===== config.mk =====
export PLATFORM = ihp-sg13g2
export DESIGN_NAME = enemy_bullet_pool
export DESIGN_NICKNAME = d
export VERILOG_FILES = /design/src/rtl/enemy_bullet_pool.sv
export SDC_FILE = /design/constraint.sdc
export NUM_CORES = 1
export LEC_CHECK = 0
export BUFFER_PORTS_ARGS = -buffer_cell sg13g2_buf_2
export CAP_MARGIN = 20
export CORE_MARGIN = 20
export CORE_UTILIZATION = 55
export CTS_CLUSTER_DIAMETER = 150
export CTS_CLUSTER_SIZE = 8
export DETAILED_ROUTE_END_ITERATION = 12
export PLACE_DENSITY = 0.82
export SKIP_LAST_GASP = 1
export SLEW_MARGIN = 40
export SYNTH_ARGS = -nofsm -noshare
export SYNTH_HDL_FRONTEND = slang
export SYNTH_SLANG_ARGS = --single-unit

===== constraint.sdc =====
create_clock -name clk_50MHz -period 3.6 [get_ports clk_50MHz]
set_input_delay 0.72 -clock clk_50MHz [delete_from_list [all_inputs] [get_ports clk_50MHz]]
set_output_delay 0.72 -clock clk_50MHz [all_outputs]
set_load 0.01 [all_outputs]

===== src/rtl/enemy_bullet_pool.sv =====
// Enemy bullet pool: NUM_BULLETS slots launched on refresh_tick, stepped each frame, killed by bounds/hit/tank_detroyed.
// Latency: launch, move and kill show one clk_50MHz edge after the qualifying cycle; bullet_on is combinational.
// Backpressure: a fire request stays pending while cooldown runs or all slots are busy; ENEMY_BULLET_AUTOFIRE_EN self-fires.
module enemy_bullet_pool #(
    parameter int NUM_BULLETS  = 4,
    parameter int BULLET_SPEED = 4,
    parameter int BULLET_SIZE  = 4,
    parameter int COOLDOWN     = 30,
    parameter int X_MIN        = 28,
    parameter int X_MAX        = 607,
    parameter int Y_MIN        = 28,
    parameter int Y_MAX        = 447
) (
    input  logic                      clk_50MHz,
    input  logic                      reset,
    input  logic [9:0]                x,
    input  logic [9:0]                y,
    input  logic                      refresh_tick,
    input  logic                      fire,
    input  logic [3:0]                dir,
    input  logic [9:0]                x_enemy,
    input  logic [9:0]                y_enemy,
    input  logic [NUM_BULLETS-1:0]    hit,
    input  logic                      tank_detroyed,
    output logic [NUM_BULLETS-1:0]    active,
    output logic [10*NUM_BULLETS-1:0] x_bullet,
    output logic [10*NUM_BULLETS-1:0] y_bullet,
    output logic                      fire_ack,
    output logic                      bullet_on
);
    typedef enum logic {IDLE = 1'b0, FLIGHT = 1'b1} slot_state_t;

    localparam int                CW         = (COOLDOWN < 1) ? 1 : $clog2(COOLDOWN + 1);
    localparam logic [9:0]        LAUNCH_OFS = 10'(16 - BULLET_SIZE / 2);
    localparam logic signed [10:0] SPEED     = 11'(BULLET_SPEED);
    localparam logic signed [10:0] XMIN      = 11'(X_MIN);
    localparam logic signed [10:0] XMAX      = 11'(X_MAX);
    localparam logic signed [10:0] YMIN      = 11'(Y_MIN);
    localparam logic signed [10:0] YMAX      = 11'(Y_MAX);
    localparam logic [10:0]       SIZE_M1    = 11'(BULLET_SIZE - 1);

    slot_state_t       state_q [NUM_BULLETS];
    slot_state_t       state_d [NUM_BULLETS];
    logic [9:0]        x_q     [NUM_BULLETS];
    logic [9:0]        x_d     [NUM_BULLETS];
    logic [9:0]        y_q     [NUM_BULLETS];
    logic [9:0]        y_d     [NUM_BULLETS];
    logic [3:0]        dir_q   [NUM_BULLETS];
    logic [3:0]        dir_d   [NUM_BULLETS];
    logic signed [10:0] step_x [NUM_BULLETS];
    logic signed [10:0] step_y [NUM_BULLETS];
    logic [NUM_BULLETS-1:0] in_bounds;
    logic [NUM_BULLETS-1:0] free;

    logic          pending_q, pending_d;
    logic [CW-1:0] cool_q, cool_d;
    logic          fire_req;
    logic          attempt, launch, drop;
    logic          claimed;

    // Only slots idle in registered state and not being hit may take a launch,
    // so a slot freed on this tick waits for the next one.
    always_comb begin
        free = '0;
        for (int i = 0; i < NUM_BULLETS; i++)
            free[i] = (state_q[i] == IDLE) && !hit[i];
        attempt = refresh_tick && pending_q && (cool_q == '0) && (free != '0) && !tank_detroyed;
        launch  = attempt && $onehot(dir);
        drop    = attempt && !$onehot(dir);
    end

    // 11-bit signed step so that moving up/left past zero reads as out of bounds.
    always_comb begin
        in_bounds = '0;
        for (int i = 0; i < NUM_BULLETS; i++) begin
            step_x[i] = $signed({1'b0, x_q[i]});
            step_y[i] = $signed({1'b0, y_q[i]});
            if (dir_q[i][3])      step_y[i] = step_y[i] - SPEED;
            else if (dir_q[i][2]) step_y[i] = step_y[i] + SPEED;
            else if (dir_q[i][1]) step_x[i] = step_x[i] - SPEED;
            else if (dir_q[i][0]) step_x[i] = step_x[i] + SPEED;
            in_bounds[i] = (step_x[i] >= XMIN) && (step_x[i] <= XMAX) &&
                           (step_y[i] >= YMIN) && (step_y[i] <= YMAX);
        end
    end

    always_comb begin
        claimed = 1'b0;
        for (int i = 0; i < NUM_BULLETS; i++) begin
            state_d[i] = state_q[i];
            x_d[i]     = x_q[i];
            y_d[i]     = y_q[i];
            dir_d[i]   = dir_q[i];
            if (tank_detroyed || hit[i]) begin
                state_d[i] = IDLE;
            end else if (state_q[i] == FLIGHT) begin
                if (refresh_tick) begin
                    if (in_bounds[i]) begin
                        x_d[i] = step_x[i][9:0];
                        y_d[i] = step_y[i][9:0];
                    end else begin
                        state_d[i] = IDLE;
                    end
                end
            end else if (launch && !claimed) begin
                claimed    = 1'b1;
                state_d[i] = FLIGHT;
                x_d[i]     = x_enemy + LAUNCH_OFS;
                y_d[i]     = y_enemy + LAUNCH_OFS;
                dir_d[i]   = dir;
            end
        end
    end

    always_comb begin
`ifdef ENEMY_BULLET_AUTOFIRE_EN
        fire_req = (cool_q == '0) && !tank_detroyed;
`else
        fire_req = fire;
`endif
        pending_d = pending_q;
        cool_d    = cool_q;
        if (tank_detroyed) begin
            pending_d = 1'b0;
            cool_d    = '0;
        end else begin
            if (launch || drop)
                pending_d = 1'b0;
            else if (fire_req)
                pending_d = 1'b1;
            if (launch)
                cool_d = CW'(COOLDOWN);
            else if (refresh_tick && (cool_q != '0))
                cool_d = cool_q - 1'b1;
        end
    end

    always_ff @(posedge clk_50MHz or negedge reset) begin
        if (!reset) begin
            for (int i = 0; i < NUM_BULLETS; i++) begin
                state_q[i] <= IDLE;
                x_q[i]     <= '0;
                y_q[i]     <= '0;
                dir_q[i]   <= '0;
            end
            pending_q <= 1'b0;
            cool_q    <= '0;
            fire_ack  <= 1'b0;
        end else begin
            for (int i = 0; i < NUM_BULLETS; i++) begin
                state_q[i] <= state_d[i];
                x_q[i]     <= x_d[i];
                y_q[i]     <= y_d[i];
                dir_q[i]   <= dir_d[i];
            end
            pending_q <= pending_d;
            cool_q    <= cool_d;
            fire_ack  <= launch;
        end
    end

    always_comb begin
        active    = '0;
        x_bullet  = '0;
        y_bullet  = '0;
        bullet_on = 1'b0;
        for (int i = 0; i < NUM_BULLETS; i++) begin
            active[i]             = (state_q[i] == FLIGHT);
            x_bullet[10*i +: 10]  = x_q[i];
            y_bullet[10*i +: 10]  = y_q[i];
            if (active[i] &&
                ({1'b0, x} >= {1'b0, x_q[i]}) && ({1'b0, x} <= {1'b0, x_q[i]} + SIZE_M1) &&
                ({1'b0, y} >= {1'b0, y_q[i]}) && ({1'b0, y} <= {1'b0, y_q[i]} + SIZE_M1))
                bullet_on = 1'b1;
        end
    end

endmodule


# --- Word-level counts from Yosys, hierarchy flattened ---
# Index checks and enable logic that the tools add are counted.
totals:
  out_inout_bits: 86
  regBits: 107
  inputBits: 53
  elab_cells: 265
op_classes:
  n_eq_ne: 9
  bitwise: 8
  n_reduce_logical: 73
  addsub: 30
  muxes: 94
  magnitude_cmp: 32
op_table:
  columns: ["op", "count"]
  rows:
  - ["$mux W10", 32]
  - ["$mux W11", 24]
  - ["$add A10 B2 Y11 const B", 8]
  - ["$add A10 B3 Y11 const B", 8]
  - ["$ge A11 B6 Y1 const B", 8]
  - ["$le A10 B11 Y1", 8]
  - ["$sub A10 B3 Y11 const B", 8]
  - ["$ge A10 B10 Y1", 8]
  - ["$le A11 B10 Y1 const B", 4]
  - ["$le A11 B11 Y1 const B", 4]
  - ["$logic_and A1 B1 Y1", 42]
  - ["$mux W1", 35]
  - ["$add A10 B4 Y10 const B", 2]
  - ["$reduce_and A4 Y1", 4]
  - ["$mux W5", 3]
  - ["$reduce_and A3 Y1", 4]
  - ["$logic_not A1 Y1", 9]
  - ["$ne A2 B1 Y1 const B", 4]
  - ["$ne A2 B2 Y1 const B", 4]
  - ["$not A1 Y1", 8]
  - ["$reduce_bool A2 Y1", 4]
  - ["$reduce_bool A3 Y1", 2]
  - ["$logic_not A5 Y1", 1]
  - ["$logic_or A1 B1 Y1", 5]
  - ["other kinds (6)", 7]

# --- Longest topological paths before layout ---
# Gate-level depths: netlist of run 1.
depth:
  depth_word: 24
  mapped_depth: 15
  mapped_depth_nobuf: 10

# --- Least setup slack after synthesis of run 1 ---
# Ideal clock, no wire load.
synth_timing:
  kind: "input to output"
  start: "in y[1]"
  end: "out bullet_on"
  arrival_time_ns: 1.939
  stages: 10
  path_slack_ns: 0.941
  required_ns: 2.880
  cell_sequence: "buf_1 -> nand2b_1 -> or2_1 -> a221oi_1 -> nand3_1 -> a221oi_1 -> a221oi_1 -> nor4_1 -> nand4_1 -> nand4_1"
synth_via:
  elab_chain_len: 7
  word_cells_on_any_way: 20
synth_lines:
  columns: ["element", "line_no", "rtl"]
  rows:
  - ["start: declaration", "17", "input logic [9:0] y,"]
  - ["$ge A10 B10 Y1", "173", "({1'b0, y} >= {1'b0, y_q[i]}) && ({1'b0, y} <= {1'b0, y_q[i]} + SIZE_M1))"]
  - ["$logic_and A1 B1 Y1", "172", "({1'b0, x} >= {1'b0, x_q[i]}) && ({1'b0, x} <= {1'b0, x_q[i]} + SIZE_M1) &&"]
  - ["$logic_and A1 B1 Y1", "173", null]
  - ["$mux W1 (3 in series)", "171", "if (active[i] &&"]
  - ["$mux W1 *", "171", null]
  - ["end: declaration", "29", "output logic bullet_on"]
# Mark *: on every way between the ends. The rest lies on a longest branch, timed or not.

# --- Worst setup path after layout of run 1 ---
layout_timing:
  start: "in x[0]"
  end: "out bullet_on"
layout_via:
  elab_chain_len: 9
  word_cells_on_any_way: 28
layout_lines:
  columns: ["element", "line_no", "rtl"]
  rows:
  - ["start: declaration", "16", "input logic [9:0] x,"]
  - ["$ge A10 B10 Y1", "172", null]
  - ["$logic_and A1 B1 Y1", "171", null]
  - ["$logic_and A1 B1 Y1 (2 in series)", "172", null]
  - ["$logic_and A1 B1 Y1", "173", null]
  - ["$mux W1 (3 in series)", "171", null]
  - ["$mux W1 *", "171", null]
# Marked as above.

==> results.md, run 1 <==
* Status: complete, but fails checks
* Violated checks: fanout limit
* Proportion of layout cells with a drive suffix above 1 at 9.61%
* Area Overhead vs Synth at 3.58%
* CP peak stage delay at 0.24 ns
* Max-fanout violation count at 1
* WP buf/inv at 3
* Maxcap violations at 0
* Slew Viols, Final at 0
* Synthesized flop and latch total at 107
* Wl on Metal2 at 27,500 um
* Critical path class: in -> out
* GRT Total Usage at 13.0%
* Final nets at 2,037
* Clock H-tree levels at 4
* Final TNS setup at 0 ns
* Vias in the first global route at 13,400
* Tap Count at 0
* Mean Syn Cell Area at 11.8 um2
* Post-CTS Hold Fix Bufs at 0
* Die area at 0.0590 mm2
* Die Y-Extent at 243 um
* Avg WL per Cell at 30.0 um
* Worst-margin pin slew at 0.503 ns
* Initial Util at 56.8%
* Post-DP HPWL at 47,700 um
* Initial antenna violation count at 0
* Seq/Total Area, Yosys at 23.2%
* CTS tree: built
* Worst Path Required at 2.88 ns
* Peak VDD IR at 5.30 mV
* Ys Warns at 1
* Root buffer cell: buf_8
* Fmax at 313 MHz
* Pwr/cell area at 238 mW/mm2
* Distinct cell type count after synthesis at 39
* DR vias/cell at 7.20
* Skew final at 0.00856 ns
* Lkg Pwr at 1120 nW
* Worst-path fanout max at 7
* Highest metal used: Metal5
* Final number of setup-violating endpoints at 0
* Antenna Nets Post-Route at 0
* IO Count at 139
* Postcts setup bufs at 0
* Startpoint class of the critical path: input pin
* FP Rows at 52
* GRT overflow at 0
* Worst rel slew slack at 79.9%
* Ant. Diodes at 0
* Die Wd at 243 um
* Net switching power at 2.06 mW
* Gpl congestion at 0.561
* Routed wl Metal3 at 26,500 um
* Flop pwr share at 40.0%
* Fin util at 58.9%
* Post-route DRC at 0
* Clk Latency, worst-skew pair at 0.31 ns
* Sw Share at 36.8%
* Metal4 WL at 5450 um
* P_int at 3.53 mW
* Slowest CP cell: nand4_1
* Worst-path clk slew at 0.03 ns
* DR pass1 iterations at 5
* Vias at 14,300
* Core Area at 0.0398 mm2
* Fin. Hold Viols at 0
* CTS Buf Count at 17
* Minimum clock period at 3.19 ns
* Clk network pwr share at 18.9%
* Worst-path cell chain: buf_2 > buf_2 > nor2b_1 > o21ai_1 > nand4_1 > a21oi_1 > a22oi_1 > o21ai_1 > a221oi_1 > nand2b_1 > nand4_1 > nand4_1 > buf_2
* Mapped Nets at 1,963
* Crit-path leading delay family: compound AO/OA/AOI/OAI gates
* Aggregate routed wire length at 59,500 um
* Fill count at 2,273
* Worst setup EP type: primary output
* Clock sink total at 107
* Largest net degree at the start of global routing at 17
* Top FF cell, synth: dfrbpq_1
* RSZ-0062 raised after global routing: false
* Fin crit share at 88.6%
* Cts repair resizes at 0
* Synth Cell Area at 0.0226 mm2
* Clk buf depth at 2
* Min-delay worst type: reg -> reg
* Mapped Cells at 1,910
* First-pass GRT wire length at 90,500 um
* Endpoint arrival time on the critical path at 2.47 ns
* Port bufs at 138
* DRT iter0 DRCs at 1,241
* Gate power share at 41.0%
## worst paths after layout
path | startpoint | cells after the start | slack, ns | endpoint
worst max-delay path | x[0] | 13 | 0.41 | bullet_on
min in group asynchronous | reset | 1 | 0.69 | y_bullet[17]$_DFFE_PN0P_
worst max register to register | y_bullet[13]$_DFFE_PN0P_ | 12 | 1.04 | x_bullet[18]$_DFFE_PN0P_
worst min register to register | cool_q[4]$_DFFE_PN0P_ | 2 | 0.31 | cool_q[4]$_DFFE_PN0P_
max in group asynchronous | reset | 4 | 2.07 | y_bullet[24]$_DFFE_PN0P_
worst min-delay path | cool_q[4]$_DFFE_PN0P_ | 2 | 0.31 | cool_q[4]$_DFFE_PN0P_
## worst register-to-register path, stage by stage (launching register included)
cell and delay [ns]:
dfrbpq_1 0.24, buf_1 0.22, nand3_1 0.29, nor2_2 0.15, a22oi_1 0.12, nand2b_2 0.14
and4_1 0.10, or4_1 0.23, a221oi_1 0.25, nand2_2 0.18, buf_1 0.21, buf_1 0.18
o21ai_1 0.13
## state kept, by name, summed over array words and instances (netlist names)
signal and flops:
active 4, x_bullet 40, cool_q 5, dir_q 16, fire_ack 1, pending_q 1
y_bullet 40
## metal layers
layer	track usage (%)	vias to the layer above
Metal1	-	6823
Metal3	20.7	800
Metal2	31.7	6668
Metal4	0.963	15
Metal5	0	-
## cells in the mapped netlist, types with 50 or more instances
library cell / instances / area share (%)
nand3_1: 75 / 3.0
buf_2: 54 / 2.2
nand2_1: 154 / 4.9
a22oi_1: 50 / 2.4
inv_1: 91 / 2.2
nand2b_1: 69 / 2.8
a21oi_1: 155 / 6.2
nor3_1: 80 / 3.2
xnor2_1: 54 / 3.5
nor2_1: 190 / 6.1
a221oi_1: 62 / 4.0
o21ai_1: 233 / 9.3
dfrbpq_1: 107 / 23
buf_1: 150 / 4.8
## per-stage QoR
stage / area [um2] / hold slack [ns] / power, mW / instances / setup WS, ns
floorplan: 22600 / 0.276 / 3.94 / 1910 / 0.941
global route: 23400 / 0.333 / 5.87 / 1987 / 0.241
detailed placement: 22700 / 0.291 / 4.47 / 1965 / 0.508
global placement: 22700 / 0.286 / 4.40 / 1965 / 0.537
finish: 23400 / 0.310 / 5.58 / 1987 / 0.409
CTS: 23400 / 0.299 / 5.53 / 1987 / 0.458
## cell type report
type                    count  area [um2]  share of cell area, %
clock buffers              17         749                   3.20
multi-input cells        1462       14500                   61.7
inverters                  94         517                   2.21
repair buffers            302        2440                   10.4
flip-flops and latches    107        5240                   22.4
clock inverters             5        27.2                  0.116
## cell usage in the layout (no fill, tap or decap), types with 3 or more instances in the layout
cell type  count
nand2b_1      69
inv_1         96
xor2_1        17
nor2_1       190
nor3_1        80
nand2_2        5
inv_2          3
buf_1        163
nand2b_2       4
a21oi_2        3
or2_1         32
nand4_1       35
nand3b_1      17
or4_1          5
a21o_1        27
dfrbpq_1     107
a21oi_1      155
nor2b_1       46
nand2_1      154
o21ai_1      233
or3_1         15
nor3_2         5
a22oi_1       50
nor4_1        30
and3_1        15
buf_2        139
and4_1         8
mux2_1        39
nor2_2         6
buf_16        16
a221oi_1      62
xnor2_1       54
nor4_2         7
nand3_1       75
and2_1        22
## power by group through the flow
stage	combinational [mW]	sequential [mW]	clock (mW)
global route	2.51	2.26	1.10
global placement	2.17	2.23	0
floorplan	1.82	2.12	0
CTS	2.25	2.23	1.05
detailed placement	2.23	2.24	0
finish	2.29	2.24	1.06
## cells by family after synthesis
logic type / synth area share, %
AND/OR/NAND/NOR: 32.6
buffers and inverters: 12.9
multiplexers: 3.13
XOR/XNOR: 4.55
flip-flops: 23.2
AO/OA/AOI/OAI: 23.6
Power figures use the tool's default switching activity.
==> run 2, diff against run 1 <==
BUFFER_PORTS_ARGS = not set   (was -buffer_cell sg13g2_buf_2)
DONT_BUFFER_PORTS = 1   (was not set)
PLACE_DENSITY = 0.78   (was 0.82)
clock period = 4.01 ns   (was 3.6 ns; I/O delays follow)
==> results.md, run 2 (same netlist as run 1, synthesis figures left out) <==
* Worst-margin pin slew at 0.575 ns
* Clk Latency, worst-skew pair at 0.31 ns
* Fin. Hold Viols at 0
* Largest net degree at the start of global routing at 108
* Register-to-register setup slack at 1.22 ns
* Commonest non-fill, non-tap cell in the layout: o21ai_1
* DR pass1 iterations at 5
* Root buffer cell: buf_8
* Worst rel slew slack at 77.1%
* Fmax at 320 MHz
* DR vias/cell at 7.53
* Most frequent cells in the layout: 233 x o21ai_1, 190 x nor2_1, 155 x a21oi_1
* P_int at 3.05 mW
* Peak VDD IR at 3.86 mV
* Fill count at 2,341
* Final nets at 1,856
* Cts repair resizes at 0
* Die Y-Extent at 243 um
* Core Area at 0.0398 mm2
* Post-route DRC at 0
* FP Rows at 52
* GRT Total Usage at 12.6%
* First-pass GRT wire length at 86,000 um
* Cell Area, Placed at 0.0211 mm2
* Clk network pwr share at 19.9%
* Clock H-tree levels at 4
* Minimum clock period at 3.13 ns
* Endpoint arrival time on the critical path at 2.33 ns
* Final TNS setup at 0 ns
* Fin crit share at 78.0%
* Crit-path leading delay family: simple AND/OR/NAND/NOR gates
* Cell area after layout at 0.0219 mm2
* Worst setup EP type: primary output
* Critical path class: reg -> out
* Maxcap violations at 0
* Hold_sp: cool_q[4]$_DFFE_PN0P_
* Crit-path most repeated cell: nor4_1
* Net switching power at 1.76 mW
* Status: complete, but fails checks
* Worst Path Required at 3.21 ns
* CP peak stage delay at 0.29 ns
* Flop pwr share at 42.8%
* Worst Hold Path EP: cool_q[4]$_DFFE_PN0P_
* Startpoint class of the critical path: flop
* WP buf/inv at 1
* Violated checks: fanout limit
* Hold Path Cell Cnt at 2
* Vias at 13,600
* Min-delay worst type: reg -> reg
* Slew Viols, Final at 0
* R2R depth at 14
* Max-fanout violation count at 1
* Post-DP HPWL at 45,300 um
* Gpl congestion at 0.549
* Die Wd at 243 um
* Port bufs at 0
* Reg2reg start: y_bullet[13]$_DFFE_PN0P_
* Initial antenna violation count at 0
* Clock sink total at 107
* Worst-path clk slew at 0.03 ns
* Lkg Pwr at 1210 nW
* Tap Count at 0
* Reg-to-reg critical path endpoint: x_bullet[12]$_DFFE_PN0P_
* Pwr/cell area at 220 mW/mm2
* Aggregate routed wire length at 57,800 um
* Die area at 0.0590 mm2
* Postcts setup bufs at 0
* IO Count at 139
* Clk buf depth at 2
* Post-CTS Hold Fix Bufs at 0
* Proportion of layout cells with a drive suffix above 1 at 2.88%
* Ant. Diodes at 0
* GRT overflow at 0
* Area Overhead vs Synth at -3.34%
* DRT iter0 DRCs at 1,103
* Initial Util at 56.8%
* Antenna Nets Post-Route at 0
* Vias in the first global route at 12,400
* Avg WL per Cell at 32.0 um
* Gate power share at 37.3%
* RSZ-0062 raised after global routing: false
* CTS Buf Count at 17
* Sw Share at 36.6%
* Slowest CP cell: nor4_1
* Final number of setup-violating endpoints at 0
* Worst-path fanout max at 8
* Skew final at 0.00757 ns
* CTS tree: built
* Total power at 4.81 mW
* Worst-path cell chain: buf_1 > nand3_1 > nor4_1 > nand2b_1 > a22oi_1 > nor2b_1 > nor4_1 > nand2b_1 > nor4_1 > o21ai_1 > nand4_1
[run 2: changes by cell type in the layout (fill, tap and decap cells not counted)]
cell	before	now
buf_1	163	121
buf_2	139	0
[run 2: worst min-delay path: stages (launching register included)]
cell	delay (ns)
dfrbpq_1	0.18
nand2_1	0.03
a21oi_1	0.05
[run 2: stage by stage]
stage	utilization, %	setup slack, ns	hold WS, ns	instances
6_report	54.9	0.882	0.289	1806
4_1_cts	54.9	0.865	0.293	1806
3_3_place_gp	53.0	1.03	0.279	1784
5_1_grt	54.9	0.637	0.315	1806
3_5_place_dp	53.0	1.02	0.285	1784
2_1_floorplan	-	1.19	0.276	1910
[run 2: final cells by class]
| class | instances | area, um2 | area share (%) |
|---|---|---|---|
| clock inverters | 5 | 27.2 | 0.124 |
| clock buffers | 17 | 749 | 3.43 |
| repair buffers | 121 | 878 | 4.01 |
| multi-input cells | 1462 | 14500 | 66.1 |
| inverters | 94 | 517 | 2.36 |
| flip-flops and latches | 107 | 5240 | 24.0 |
[run 2: worst max path at each step]
stage               slack, ns        end  cells after the start                     start
floorplan                1.19  bullet_on                     10                      y[1]
global placement         1.03  bullet_on                     10                      x[4]
detailed placement       1.02  bullet_on                     10                      x[4]
CTS                      0.87  bullet_on                     11  y_bullet[13]$_DFFE_PN0P_
global route             0.64  bullet_on                     11  y_bullet[13]$_DFFE_PN0P_
finish                   0.88  bullet_on                     11  y_bullet[13]$_DFFE_PN0P_
[run 2: metal layers]
layer   wire [um]  part of all wire (%)  GRT usage (%)
Metal2      27000                    47           30.5
Metal3      26000                    45           20.3
Metal4       4610                   8.0          0.696
Metal5        123                  0.21              0
[run 2: power by group through the flow]
| stage | registers [mW] | logic (mW) | clock network (mW) |
|---|---|---|---|
| global route | 2.09 | 1.97 | 0.999 |
| floorplan | 1.90 | 1.63 | 0 |
| CTS | 2.06 | 1.76 | 0.960 |
| global placement | 2.07 | 1.71 | 0 |
| detailed placement | 2.07 | 1.75 | 0 |
| finish | 2.06 | 1.80 | 0.958 |
==> run 3, diff against run 2 <==
clock period = 3.12 ns   (was 4.01 ns; I/O delays follow)
==> results.md, run 3 (same netlist as run 1, synthesis figures left out) <==
* Antenna Nets Post-Route at 0
* Routed wl Metal3 at 26,100 um
* Minimum clock period at 2.94 ns
* Aggregate routed wire length at 58,400 um
* Fmax at 340 MHz
* GRT overflow at 0
* Slew Viols, Final at 0
* Maxcap violations at 0
* Critical path class: reg -> out
* Crit-path most repeated cell: nand4_1
* Register-to-register setup slack at 0.46 ns
* Fin. Hold Viols at 0
* Multi-input logic area at 0.0145 mm2
* Min-delay worst type: reg -> reg
* Port bufs at 0
* Wl on Metal2 at 26,600 um
* Area Overhead vs Synth at -2.81%
* CTS tree: built
* Commonest non-fill, non-tap cell in the layout: o21ai_1
* DR pass1 iterations at 5
* Clk buf depth at 2
* CP peak stage delay at 0.29 ns
* Status: complete, but fails checks
* Largest net degree at the start of global routing at 108
* Die Wd at 243 um
* First-pass GRT wire length at 86,700 um
* Lkg Pwr at 1190 nW
* Vias at 13,700
* GRT Total Usage at 12.7%
* Final TNS setup at 0 ns
* Worst-path clk slew at 0.03 ns
* Pwr/cell area at 281 mW/mm2
* Violated checks: fanout limit
* FP Rows at 52
* Worst rel slew slack at 79.3%
* Post-DP HPWL at 45,700 um
* Clk Latency, worst-skew pair at 0.31 ns
* Die area at 0.0590 mm2
* Fin crit share at 94.4%
* IO Count at 139
* DR vias/cell at 7.51
* Startpoint class of the critical path: flop
* Crit-path leading delay family: simple AND/OR/NAND/NOR gates
* Worst-path cell chain: buf_2 > and2_2 > nand4_1 > nand3_1 > a22oi_1 > nor3_1 > o21ai_1 > o21ai_1 > nand2_1 > nand4_1 > nand4_1 > buf_1
* Metal4 WL at 5480 um
* Post-route DRC at 0
* CTS Buf Count at 17
* Max-fanout violation count at 1
* Final nets at 1,868
* Fill count at 2,362
* Register Area at 0.00524 mm2
* Core Area at 0.0398 mm2
* Avg WL per Cell at 32.1 um
* Worst setup EP type: primary output
* Worst-margin pin slew at 0.519 ns
* Clock H-tree levels at 4
* Vias in the first global route at 12,400
* Endpoint arrival time on the critical path at 2.32 ns
* WP buf/inv at 2
* RSZ-0062 raised after global routing: false
* Final number of setup-violating endpoints at 0
* Initial Util at 56.8%
* Die Y-Extent at 243 um
* Slowest CP cell: dfrbpq_1
* Ant. Diodes at 0
* Tap Count at 0
* Initial antenna violation count at 0
* Peak VDD IR at 5.20 mV
* Worst-path fanout max at 7
* DRT iter0 DRCs at 1,137
* Worst Path Required at 2.50 ns
* Gpl congestion at 0.544
* Most frequent cells in the layout: 233 x o21ai_1, 190 x nor2_1, 155 x a21oi_1
* Post-CTS Hold Fix Bufs at 0
* Total power at 6.18 mW
* Skew final at 0.00938 ns
* Clock sink total at 107
* Root buffer cell: buf_8
* Proportion of layout cells with a drive suffix above 1 at 3.25%
-- run 3: cell count changes in the layout (fill, tap and decap cells not counted) --
cell    before  now
and2_2       0    1
nor3_2       5    6
buf_4        0    1
nor4_1      30   29
and2_1      22   21
nor4_2       7    8
nor3_1      80   79
buf_1      121  129
buf_2        0    3
-- run 3: path summary, 6_finish.rpt --
| kind | startpoint | endpoint | cells past startpoint |
|---|---|---|---|
| min | cool_q[4]$_DFFE_PN0P_ | cool_q[4]$_DFFE_PN0P_ | 2 |
| min in group asynchronous | reset | y_bullet[13]$_DFFE_PN0P_ | 0 |
| max | y_bullet[22]$_DFFE_PN0P_ | bullet_on | 12 |
| max reg2reg | x_bullet[13]$_DFFE_PN0P_ | x_bullet[17]$_DFFE_PN0P_ | 13 |
| min reg2reg | cool_q[4]$_DFFE_PN0P_ | cool_q[4]$_DFFE_PN0P_ | 2 |
| max in group asynchronous | reset | x_bullet[36]$_DFFE_PN0P_ | 0 |
-- run 3: layout make-up --
cell class,instances,area share [%]
multi-input cells,1462,65.8
clock buffers,17,3.41
repair buffers,133,4.45
inverters,94,2.35
clock inverters,5,0.124
flip-flops and latches,107,23.8
-- run 3: worst min-delay path, delay by kind of cell (launching register included) --
family             cells  cell delay, ns
DFF                    1            0.17
AOI/OAI and AO/OA      1            0.05
and+or+nand+nor        1            0.03
-- run 3: layer usage --
| layer | up-vias | track usage, % | part of all wire (%) |
|---|---|---|---|
| Metal1 | 6495 | - | - |
| Metal2 | 6375 | 30.1 | 46 |
| Metal3 | 765 | 20.4 | 45 |
| Metal4 | 22 | 1.30 | 9.4 |
| Metal5 | - | 0 | 0.22 |
-- run 3: what timing repair did --
action / CTS / global route
endpoints found under the setup margin: 0 / 1
resized for setup: 0 / 6
setup buffers: 0 / 6
hold endpoints to repair: 0 / 0
-- run 3: through the flow --
step           worst slack (ns)  std cells  hold slack (ns)  utilization (%)  area, um2
6_report                  0.175       1818            0.294             55.2      22000
5_1_grt                 0.00545       1818            0.332             55.2      22000
4_1_cts                  0.0556       1812            0.297             55.0      21900
3_5_place_dp              0.261       1790            0.288             53.1      21100
3_3_place_gp              0.297       1790            0.280             53.1      21100
2_1_floorplan             0.653       1910            0.276                -      22600
-- run 3: power by group --
part	switching (mW)	internal [mW]	total, mW
registers	0.364	2.28	2.64
clock network	0.436	0.774	1.21
logic	1.45	0.878	2.33
total	2.25	3.93	6.18
